`src/rtl/timer_pkg.sv`:
```
// Shared types and implementation-select constants for the load_timer primitive.
package timer_pkg;

   typedef enum logic [0:0] {
      StIdle = 1'b0,
      StRun  = 1'b1
   } state_e;

   localparam string ARCH_BEHAVIORAL = "BEHAVIORAL";
   localparam string ARCH_VIRTEX5    = "VIRTEX5";
   localparam string ARCH_VIRTEX6    = "VIRTEX6";

endpackage

```
`src/rtl/load_timer.sv`:
```
// Loadable down-counter with valid/ready load handshake and one-cycle done pulse.
// Define LOAD_TIMER_AUTO_RELOAD_EN for periodic operation from a captured reload value.
module load_timer
   import timer_pkg::*;
#(
   parameter string       ARCHITECTURE = ARCH_BEHAVIORAL,
   parameter int unsigned DATA_WIDTH   = 8,
   parameter int unsigned STEP         = 1
) (
   input  logic                  clk,
   input  logic                  rst,
   input  logic                  en,
   input  logic                  load_valid,
   output logic                  load_ready,
   input  logic [DATA_WIDTH-1:0] load_value,
   input  logic                  cancel,
   output logic [DATA_WIDTH-1:0] count,
   output logic                  busy,
   output logic                  done
);

   if (ARCHITECTURE == ARCH_BEHAVIORAL) begin : g_behavioral
      localparam logic [DATA_WIDTH-1:0] StepW = DATA_WIDTH'(STEP);

      state_e                state_q, state_d;
      logic [DATA_WIDTH-1:0] count_q, count_d;
      logic                  done_q,  done_d;
      logic                  xfer;

      assign load_ready = (state_q == StIdle) && rst;
      assign xfer       = load_valid && load_ready;

`ifdef LOAD_TIMER_AUTO_RELOAD_EN
      logic [DATA_WIDTH-1:0] reload_q, reload_d;

      always_comb begin
         reload_d = reload_q;
         if (xfer) begin
            reload_d = load_value;
         end
      end

      always_ff @(posedge clk) begin
         if (!rst) begin
            reload_q <= '0;
         end else begin
            reload_q <= reload_d;
         end
      end
`endif

      always_comb begin
         state_d = state_q;
         count_d = count_q;
         done_d  = 1'b0;
         unique case (state_q)
            StIdle: begin
               if (xfer) begin
                  if (load_value != '0) begin
                     count_d = load_value;
                     state_d = StRun;
                  end else begin
                     count_d = '0;
                     done_d  = 1'b1;
                  end
               end
            end
            StRun: begin
               // cancel wins over a terminal count on the same cycle
               if (cancel) begin
                  count_d = '0;
                  state_d = StIdle;
               end else if (en) begin
                  if (count_q > StepW) begin
                     count_d = count_q - StepW;
                  end else begin
                     done_d = 1'b1;
`ifdef LOAD_TIMER_AUTO_RELOAD_EN
                     count_d = reload_q;
`else
                     count_d = '0;
                     state_d = StIdle;
`endif
                  end
               end
            end
            default: begin
               state_d = StIdle;
               count_d = '0;
            end
         endcase
      end

      always_ff @(posedge clk) begin
         if (!rst) begin
            state_q <= StIdle;
            count_q <= '0;
            done_q  <= 1'b0;
         end else begin
            state_q <= state_d;
            count_q <= count_d;
            done_q  <= done_d;
         end
      end

      assign count = count_q;
      assign busy  = (state_q == StRun);
      assign done  = done_q;
   end else if (ARCHITECTURE == ARCH_VIRTEX5) begin : g_virtex5
      assign load_ready = 1'b0;
      assign count      = '0;
      assign busy       = 1'b0;
      assign done       = 1'b0;
   end else if (ARCHITECTURE == ARCH_VIRTEX6) begin : g_virtex6
      assign load_ready = 1'b0;
      assign count      = '0;
      assign busy       = 1'b0;
      assign done       = 1'b0;
   end else begin : g_unknown
      assign load_ready = 1'b0;
      assign count      = '0;
      assign busy       = 1'b0;
      assign done       = 1'b0;
   end

endmodule

```
`config.mk`:
```
export PLATFORM = ihp-sg13g2
export DESIGN_NAME = load_timer
export DESIGN_NICKNAME = d
export VERILOG_FILES = /design/src/rtl/timer_pkg.sv /design/src/rtl/load_timer.sv
export SDC_FILE = /design/constraint.sdc
export NUM_CORES = 1
export LEC_CHECK = 0
export ABC_AREA = 1
export BUFFER_PORTS_ARGS = -buffer_cell sg13g2_buf_2
export CAP_MARGIN = 0
export CELL_PAD_IN_SITES_DETAIL_PLACEMENT = 1
export CELL_PAD_IN_SITES_GLOBAL_PLACEMENT = 1
export CORE_MARGIN = 20
export CORE_UTILIZATION = 25
export DETAILED_ROUTE_END_ITERATION = 16
export GPL_TIMING_DRIVEN = 0
export PLACE_DENSITY = 0.63
export SLEW_MARGIN = 5
export SYNTH_ARGS = -nofsm -noshare
export SYNTH_HDL_FRONTEND = slang
export SYNTH_SLANG_ARGS = --single-unit
export TNS_END_PERCENT = 50
```
`constraint.sdc`:
```
create_clock -name clk -period 0.9 [get_ports clk]
set_input_delay 0.045 -clock clk [delete_from_list [all_inputs] [get_ports clk]]
set_output_delay 0.045 -clock clk [all_outputs]
set_load 0.05 [all_outputs]
```
==> metrics.log, run 1 <==
INFO  metric place_worst_setup_slack = -0.114 ns
INFO  metric antenna-diode-count = 0
INFO  metric report.final.setup_viol = 0
INFO  metric maxCapViolations = 0
INFO  metric drv_fanout = 0
INFO  metric synth_common_cells = 13 x sg13g2_nand2_1, 12 x sg13g2_o21ai_1, 10 x sg13g2_dfrbpq_1
INFO  metric clock_skew = approximately 0.0015 ns
INFO  metric maximum_resistive_drop_on_vdd = 5.98 mV
INFO  metric final_routed_drc_violation_total = 0
INFO  metric crit_required = between 0.9 and 1 ns
INFO  metric place.port_buffers = 22
INFO  metric postCtsHoldBufs = 0
INFO  metric grt_setup_unrepaired = yes
INFO  metric tapcells = 0
INFO  metric routed_via_density = 5.25
INFO  metric drt_first_iter_violations = 46
INFO  metric finalHoldViolations = 0
INFO  metric power.leakage = 0.186 µW
INFO  metric numCtsBuffers = 3
INFO  metric finalCriticalPeriod = 0.843 ns
INFO  metric antenna_left = 0
INFO  metric cellPowerDensity = 714 nW/µm²
INFO  metric dieArea = 12500 µm²
INFO  metric io_pins = 24
INFO  metric detailroute.via_count = 740
INFO  metric max-clock-path-buffers = 2
INFO  metric grt_pass1_vias = 788
INFO  metric cts-root-buf = sg13g2_buf_4
INFO  metric detail_route.wirelength = about 3200 µm
INFO  metric grt_pass1_wl = 4920 µm
INFO  metric endpoint_kind = flop
INFO  metric synth_top_cells_by_area = sg13g2_dfrbpq_1 38%, sg13g2_a21oi_2 9.0%, sg13g2_o21ai_1 8.4%
INFO  metric hold_start = rst
INFO  metric synthMostInstantiatedCell = sg13g2_nand2_1
INFO  metric num_rows = 18
INFO  metric sequential_cell_area = 504 µm²
INFO  metric result_of_the_run = finished, final reports clean
INFO  metric layout_setup_ws = approximately 0.057 ns
INFO  metric fmaxAchievable = roughly 1200 MHz
INFO  metric fin_nets = approximately 160
INFO  metric gp_routability_congestion = 0.511
INFO  metric worstSetupPathType = reg2reg
INFO  metric clkSlewWorstSetupHoldPaths = approximately 0.05 ns
INFO  metric dp.final_hpwl = 2460 µm
INFO  metric total_power = about 1300 µW
INFO  metric area_of_the_mapped_netlist = between 1000 and 1500 µm²
INFO  metric synthesis.area_per_instance = 14.5 µm²
INFO  metric reg2reg_from = count[2]
INFO  metric core_ar = 4870 µm²
INFO  metric synth_cells = 89
INFO  metric max-slew-margin-rel = 0.896
INFO  metric globalRoute.totalOverflow = 0
INFO  metric synthDominantAreaCellType = sg13g2_dfrbpq_1
INFO  metric grt_use_total = 0.0369
INFO  metric worstPathMaxFanout = 5
INFO  metric wire_per_inst = about 23 µm
INFO  metric ys_seq_area_frac = 0.380
INFO  metric setup_tns = 0 ns
INFO  metric floorplan.die.width = 112 µm
INFO  metric yosys_most_used_dff = sg13g2_dfrbpq_1
INFO  metric yosys.area.top_type_share = 0.380
INFO  metric worst_pin_slew = approximately 0.26 ns
INFO  metric fillers = around 380
INFO  metric worst_skew_pair.late_latency = between 0.15 and 0.2 ns
INFO  metric htreeDepth = 1
INFO  metric startpoint = count[2]
INFO  metric tritoncts = done
INFO  metric post_layout_nonfiller_instances = around 140
INFO  metric ordered_cell_list_for_the_critical_path = inv_1, nand2_2, nor2_2, buf_8, xnor2_1, nand2_1, a21oi_1
INFO  metric die_h = 112 µm
INFO  metric start_util = 0.265
INFO  metric cp_slowest_stage_delay = ~0.21 ns
INFO  metric crit_arrival = between 0.8 and 0.9 ns
INFO  metric grt_antenna_before_repair = 0
INFO  metric distinct_cell_type_count_of_the_synthesized_netlist = 22
INFO  metric ys_ff_latch = 10
INFO  metric drt_first_pass_iters = 4
INFO  metric cp_launch_type = flop
INFO  metric layout-drive-gt1-share = 0.440
INFO  metric final_max_slew_violation_count = 0
INFO  metric clock_sink_count = 10
INFO  metric ys_warnings = 1
INFO  metric grt_start_max_net_pins = 9
INFO  metric cpMaxStageDelayCell = sg13g2_dfrbpq_2
INFO  metric place_inst = 121
INFO  metric areaGrowthSynthToFinish = 39.2%
INFO  metric worstHoldPathType = in2reg
INFO  metric footprint_of_the_multi_input_gates = 684 µm²
INFO  metric finalCritPeriodShare = 0.936
[area by class of cell]
type,count,share of cell area
clock buffers,4,0.0283
repair buffers,39,0.195
tie cells,10,0.0404
plain buffers,1,0.0253
inverters,9,0.0495
flip-flops and latches,10,0.281
multi-input cells,68,0.381
[final timing paths]
| kind | endpoint | slack [ns] | cells past startpoint |
|---|---|---|---|
| max reg2reg | count[4] | 0.06 | 7 |
| min reg2reg | count[7] | 0.32 | 2 |
| max | count[4] | 0.06 | 7 |
| min | count[5] | 0.03 | 3 |
[power by group]
part / internal [µW] / switching (µW) / total [µW]
clock network: 135 / 113 / 248
registers: 652 / 28.2 / 680
logic: 144 / 211 / 355
[worst max-delay path, delay by kind of cell (launching register included)]
kind                   cells  cell delay, ns
flip-flops                 1            0.21
XOR/XNOR                   1            0.08
AO/OA/AOI/OAI              1            0.06
AND/OR/NAND/NOR            3            0.20
buffers and inverters      2            0.17
[flip-flops by register name (all words and copies together), names as in the netlist]
register / flops
count: 8
busy: 1
done: 1
[cells in the final DEF, fill, tap and decap left out]
master           Yosys  routed
sg13g2_nor3_1        2       1
sg13g2_buf_2         0      24
sg13g2_dfrbpq_1     10       2
sg13g2_a21oi_1       9       8
sg13g2_nand2_1      13      13
sg13g2_inv_8         2       3
sg13g2_nor2_2        5       6
sg13g2_tiehi         1      10
sg13g2_buf_16        1       1
sg13g2_a21oi_2       8       9
sg13g2_nor2b_2       1       1
sg13g2_nand3_1       3       3
sg13g2_buf_8         0       1
sg13g2_o21ai_1      12      12
sg13g2_nand3b_1      1       1
sg13g2_dfrbpq_2      0       8
sg13g2_nand2_2       3       3
sg13g2_xnor2_1       1       1
sg13g2_nor3_2        0       1
sg13g2_nor4_1        2       2
sg13g2_buf_1         0      14
sg13g2_inv_1         6       5
sg13g2_nand4_1       2       2
sg13g2_nand2b_1      1       1
sg13g2_inv_2         0       1
sg13g2_buf_4         0       4
sg13g2_nor2_1        4       3
sg13g2_a21o_1        1       1
[per-stage QoR]
stage,utilization,instance area (µm²),hold slack (ns)
finish,0.369,1800,0.0255
global route,0.369,1800,0.0296
CTS,0.338,1640,0.0221
detailed placement,0.321,1560,0.206
global placement,0.320,1560,0.206
floorplan,-,1360,0.144
[what timing repair did]
action	4_1_cts	5_1_grt
resized for setup	4	9
setup endpoints to repair	7	8
setup buffers	2	14
pin swaps	3	8
hold endpoints to repair	0	0
[per-layer routing]
layer | routed length (µm) | vias to the layer above | GRT usage | share of wire
Metal1 | - | 409 | - | -
Metal2 | 1740 | 327 | 0.0883 | 0.55
Metal3 | 1420 | 4 | 0.0626 | 0.45
Metal4 | 20 | 0 | 0 | 0.0063
Metal5 | 0 | - | 0 | 0
[cell families after synthesis]
group                  count (synthesis)  share of synthesized area
other                                  1                    0.00563
buffers and inverters                 10                     0.0970
XOR/XNOR                               1                     0.0113
AO/OA/AOI/OAI                         30                      0.248
flip-flops                            10                      0.380
AND/OR/NAND/NOR                       37                      0.259
Note: power is estimated with default switching activity, not from simulation.
==> inputs of run 2 (changes only) <==
- PLACE_DENSITY: 0.63 -> 0.61
- clock period: 0.9 -> 0.85 ns (I/O delays scaled with it)
==> metrics.log, run 2 (same netlist as run 1, synthesis figures left out) <==
INFO  metric result_of_the_run = finished, final reports clean
INFO  metric cp_slowest_stage_delay = 0.24 ns
INFO  metric crit_required = 0.89 ns
INFO  metric dieArea = 12500 µm²
INFO  metric place_inst = 121
INFO  metric footprint_of_the_multi_input_gates = ~700 µm²
INFO  metric num_rows = 18
INFO  metric grt_use_total = 0.0382
INFO  metric clkSlewWorstSetupHoldPaths = 0.04 ns
INFO  metric final_cell_mix = 25 x sg13g2_buf_2, 18 x sg13g2_buf_1, 12 x sg13g2_nand2_1, 12 x sg13g2_o21ai_1, 11 x sg13g2_a21oi_2
INFO  metric largest_register_ffs = 8
INFO  metric crit_arrival = 0.88 ns
INFO  metric wl_metal2 = around 1900 µm
INFO  metric clock_skew = 0.00756 ns
INFO  metric endpoint_kind = flop
INFO  metric final_max_slew_violation_count = 0
INFO  metric routed-wl-metal3 = 1440 µm
INFO  metric drt_first_pass_iters = 3
INFO  metric htreeDepth = 1
INFO  metric antenna_left = 0
INFO  metric core_ar = 4870 µm²
INFO  metric worstSetupPathType = reg2reg
INFO  metric grt_antenna_before_repair = 0
INFO  metric worstHoldPathType = in2reg
INFO  metric metal4_length = 42 µm
INFO  metric worst_pin_slew = 0.209 ns
INFO  metric drt_first_iter_violations = 24
INFO  metric cpMaxStageDelayCell = sg13g2_dfrbpq_2
INFO  metric cp_launch_type = flop
INFO  metric wire_per_inst = 23.1 µm
INFO  metric start_util = 0.265
INFO  metric dp.final_hpwl = between 2000 and 3000 µm
INFO  metric final_routed_drc_violation_total = 0
INFO  metric grt_pass1_vias = 808
INFO  metric floorplan.die.width = 112 µm
INFO  metric fmaxAchievable = 1200 MHz
INFO  metric drv_fanout = 0
INFO  metric clock_sink_count = 10
INFO  metric layout-drive-gt1-share = 0.459
INFO  metric fin_nets = 160
INFO  metric place.port_buffers = 22
INFO  metric globalRoute.totalOverflow = 0
INFO  metric maximum_resistive_drop_on_vdd = 4.49 mV
INFO  metric fillers = between 300 and 400
INFO  metric setup_tns = 0 ns
INFO  metric grt_pass1_wl = 5050 µm
INFO  metric post_layout_nonfiller_instances = 146
INFO  metric sequential_cell_area = 504 µm²
INFO  metric cellPowerDensity = 730 nW/µm²
INFO  metric ordered_cell_list_for_the_critical_path = inv_8, nor2_2, nor2b_2, buf_8, nand3_1, a21oi_1
INFO  metric die_h = 112 µm
INFO  metric max-clock-path-buffers = 2
INFO  metric grt_setup_unrepaired = yes
INFO  metric report.final.setup_viol = 0
INFO  metric power.leakage = 0.185 µW
INFO  metric routed_via_density = approximately 5.2
INFO  metric grt_start_max_net_pins = 9
INFO  metric maxCapViolations = 0
INFO  metric final_core_utilization = 0.383
INFO  metric detailroute.via_count = 755
INFO  metric antenna-diode-count = 0
INFO  metric io_pins = 24
INFO  metric final_hold_slack = 0.0306 ns
INFO  metric cts-root-buf = sg13g2_buf_4
INFO  metric areaGrowthSynthToFinish = 44.4%
INFO  metric place_worst_setup_slack = -0.195 ns
INFO  metric tapcells = 0
INFO  metric numCtsBuffers = 3
INFO  metric max-slew-margin-rel = 0.917
INFO  metric detail_route.wirelength = ~3400 µm
INFO  metric gp_routability_congestion = 0.511
INFO  metric postCtsHoldBufs = 0
INFO  metric finalCriticalPeriod = approximately 0.83 ns
INFO  metric tritoncts = done
INFO  metric worstPathMaxFanout = 8
INFO  metric layout.cells.most_common = sg13g2_buf_2
INFO  metric finalHoldViolations = 0
INFO  metric layout_setup_ws = 0.0179 ns
INFO  metric finalCritPeriodShare = 0.979
INFO  metric worst_skew_pair.late_latency = between 0.15 and 0.2 ns
## run 2: layout make-up
cell class                      instances  share of cell area
Multi-Input combinational cell         68               0.375
Sequential cell                        10               0.271
Timing Repair Buffer                   44               0.213
Inverter                                9              0.0506
Tie cell                               10              0.0389
Clock buffer                            4              0.0273
Buffer                                  1              0.0243
## run 2: per-stage QoR
stage / area (µm²) / power [µW]
after floorplan: 1360 / 934
after global placement: 1560 / 1030
after detailed placement: 1560 / 1030
after CTS: 1720 / 1330
after global routing: 1860 / 1440
final: 1860 / 1360
## run 2: power breakdown
part	switching (µW)	internal, µW	total (µW)
registers	29.1	690	719
logic	236	153	389
clock network	108	143	251
total	374	986	1360
## run 2: worst max-delay path: cells and delay by family (launching register included)
family | cells | cell delay (ns)
compound gates | 1 | 0.06
buf+inv | 2 | 0.15
flops | 1 | 0.24
simple gates | 3 | 0.26
## run 2: routing by layer
layer   up-vias  GRT usage  share of wire
Metal4        0          0          0.012
Metal5        -          0              0
Metal1      417          -              -
Metal3        8     0.0623           0.43
Metal2      330     0.0946           0.56
## run 2: worst paths after layout
path | startpoint | endpoint | slack [ns] | cells past startpoint
max | busy | count[6] | 0.02 | 6
min reg2reg | count[7] | count[7] | 0.32 | 2
max reg2reg | busy | count[6] | 0.02 | 6
min | rst | count[5] | 0.03 | 3
## run 2: timing repair
item / in CTS / in global routing
pin swaps: 3 / 13
endpoints found under the setup margin: 8 / 8
gates resized for setup: 11 / 8
cloned: 0 / 0
endpoints found under the hold margin: 0 / 0
setup buffers: 6 / 15
==> inputs of run 3 (changes only) <==
- CELL_PAD_IN_SITES_GLOBAL_PLACEMENT: 1 -> 2
- PLACE_DENSITY: 0.61 -> 0.72
- SKIP_LAST_GASP: default -> 1
==> metrics.log, run 3 (same netlist as run 1, synthesis figures left out) <==
INFO  metric io_pins = 24
INFO  metric layout_setup_ws = -0.0295 ns
INFO  metric cts-root-buf = sg13g2_buf_4
INFO  metric grt_antenna_before_repair = 0
INFO  metric post_dp_cell_area = 1560 µm²
INFO  metric post_layout_nonfiller_instances = 148
INFO  metric place_inst = 121
INFO  metric grt_setup_unrepaired = yes
INFO  metric antenna_left = 0
INFO  metric layout-drive-gt1-share = 0.446
INFO  metric crit_arrival = 0.93 ns
INFO  metric report.final.setup_viol = 8
INFO  metric final_hold_slack = 0.0228 ns
INFO  metric finalHoldViolations = 0
INFO  metric stdcell_area = 1860 µm²
INFO  metric power.share.sequential = 0.531
INFO  metric power.switching_fraction = 0.274
INFO  metric grt_start_max_net_pins = 9
INFO  metric crit_required = ~0.9 ns
INFO  metric largest_register_ffs = 8
INFO  metric endpoint_kind = flop
INFO  metric max-clock-path-buffers = 2
INFO  metric maxCapViolations = 0
INFO  metric wl_metal2 = 1880 µm
INFO  metric int_pwr = 984 µW
INFO  metric worstHoldPathType = in2reg
INFO  metric core_ar = 4870 µm²
INFO  metric setup_tns = -0.145 ns
INFO  metric floorplan.die.width = 112 µm
INFO  metric gp_routability_congestion = 0.505
INFO  metric place.port_buffers = 22
INFO  metric antenna-diode-count = 0
INFO  metric power.clock.fraction = 0.185
INFO  metric drt_first_iter_violations = 30
INFO  metric start_util = 0.265
INFO  metric violations_in_the_final_reports = negative setup slack
INFO  metric numCtsBuffers = 3
INFO  metric switching_power = around 370 µW
INFO  metric globalRoute.totalOverflow = 0
INFO  metric routed-wl-metal3 = approximately 1500 µm
INFO  metric fin_nets = roughly 160
INFO  metric worstSetupPathType = reg2reg
INFO  metric dp.final_hpwl = 2500 µm
INFO  metric grt_use_total = 0.0371
INFO  metric worstPathMaxFanout = 8
INFO  metric drt_first_pass_iters = 4
INFO  metric layout.cells.most_common = sg13g2_buf_2
INFO  metric htreeDepth = 1
INFO  metric wire_per_inst = 23.2 µm
INFO  metric final_max_slew_violation_count = 0
INFO  metric maximum_resistive_drop_on_vdd = 3.42 mV
INFO  metric tapcells = 0
INFO  metric power.leakage = 0.183 µW
INFO  metric combPwrFrac = 0.284
INFO  metric max-slew-margin-rel = 0.890
INFO  metric final_routed_drc_violation_total = 0
INFO  metric clock_sink_count = 10
INFO  metric finalCriticalPeriod = 0.879 ns
INFO  metric metal4_length = 17 µm
INFO  metric clkSlewWorstSetupHoldPaths = approximately 0.040 ns
INFO  metric tritoncts = done
INFO  metric cp_launch_type = flop
INFO  metric detailroute.via_count = around 760
INFO  metric grt_pass1_wl = 4920 µm
INFO  metric dieArea = 12500 µm²
INFO  metric worst_pin_slew = between 0.2 and 0.3 ns
INFO  metric cellPowerDensity = 728 nW/µm²
INFO  metric worst_skew_pair.late_latency = 0.17 ns
INFO  metric areaGrowthSynthToFinish = 44.4%
INFO  metric clock_skew = 0.00304 ns
INFO  metric result_of_the_run = finished with violations
INFO  metric drv_fanout = 0
INFO  metric grt_pass1_vias = 782
INFO  metric die_h = 112 µm
INFO  metric routed_via_density = 5.13
INFO  metric fmaxAchievable = 1140 MHz
INFO  metric num_rows = 18
INFO  metric finalCritPeriodShare = 1.03
INFO  metric detail_route.wirelength = 3440 µm
INFO  metric final_cell_mix = 25 x sg13g2_buf_2, 20 x sg13g2_buf_1, 12 x sg13g2_o21ai_1
run 3: final timing paths:
path	depth (start not counted)	start	slack (ns)	endpoint
max	8	busy	-0.03	count[2]
min	3	rst	0.02	count[5]
max reg2reg	8	busy	-0.03	count[2]
min reg2reg	2	count[7]	0.32	count[7]
run 3: through the flow:
step                 util  setup WS, ns  total power, µW
floorplan               -        -0.145              934
global route        0.383       -0.0826             1420
CTS                 0.357      -0.00131             1340
detailed placement  0.321        -0.156             1030
global placement    0.320        -0.104             1030
finish              0.383       -0.0295             1360
run 3: final cells by class:
class / count / area, µm²
Multi-Input combinational cell: 68 / 688
Tie cell: 10 / 72.6
Buffer: 1 / 45.4
Fill cell: 384 / 3000
Clock buffer: 4 / 50.8
Timing Repair Buffer: 46 / 412
Inverter: 9 / 90.7
Sequential cell: 10 / 504
run 3: power groups by stage:
| stage | registers (µW) | clock network (µW) | logic, µW |
|---|---|---|---|
| finish | 720 | 250 | 385 |
| global route | 723 | 284 | 416 |
| CTS | 723 | 269 | 345 |
| detailed placement | 720 | 0 | 312 |
| global placement | 718 | 0 | 309 |
| floorplan | 772 | 0 | 162 |
run 3: routing by layer:
metal | GRT usage | vias up | share of wire
Metal1 | - | 417 | -
Metal2 | 0.0934 | 338 | 0.55
Metal3 | 0.0594 | 4 | 0.45
Metal4 | 0 | 0 | 0.0049
Metal5 | 0 | - | 0
run 3: critical path, cell delays in order, from the launching register on:
cell	delay, ns
sg13g2_dfrbpq_2	0.22
sg13g2_buf_2	0.10
sg13g2_nor2_2	0.06
sg13g2_nand2_2	0.07
sg13g2_nand2_2	0.06
sg13g2_buf_8	0.09
sg13g2_inv_8	0.04
sg13g2_a21oi_2	0.06
sg13g2_a21oi_2	0.06
run 3: timing repair:
item / 4_1_cts / 5_1_grt
hold buffers: 0 / 0
pin swaps: 5 / 9
resized for setup: 12 / 7
endpoints found under the setup margin: 10 / 10
setup buffers: 10 / 13
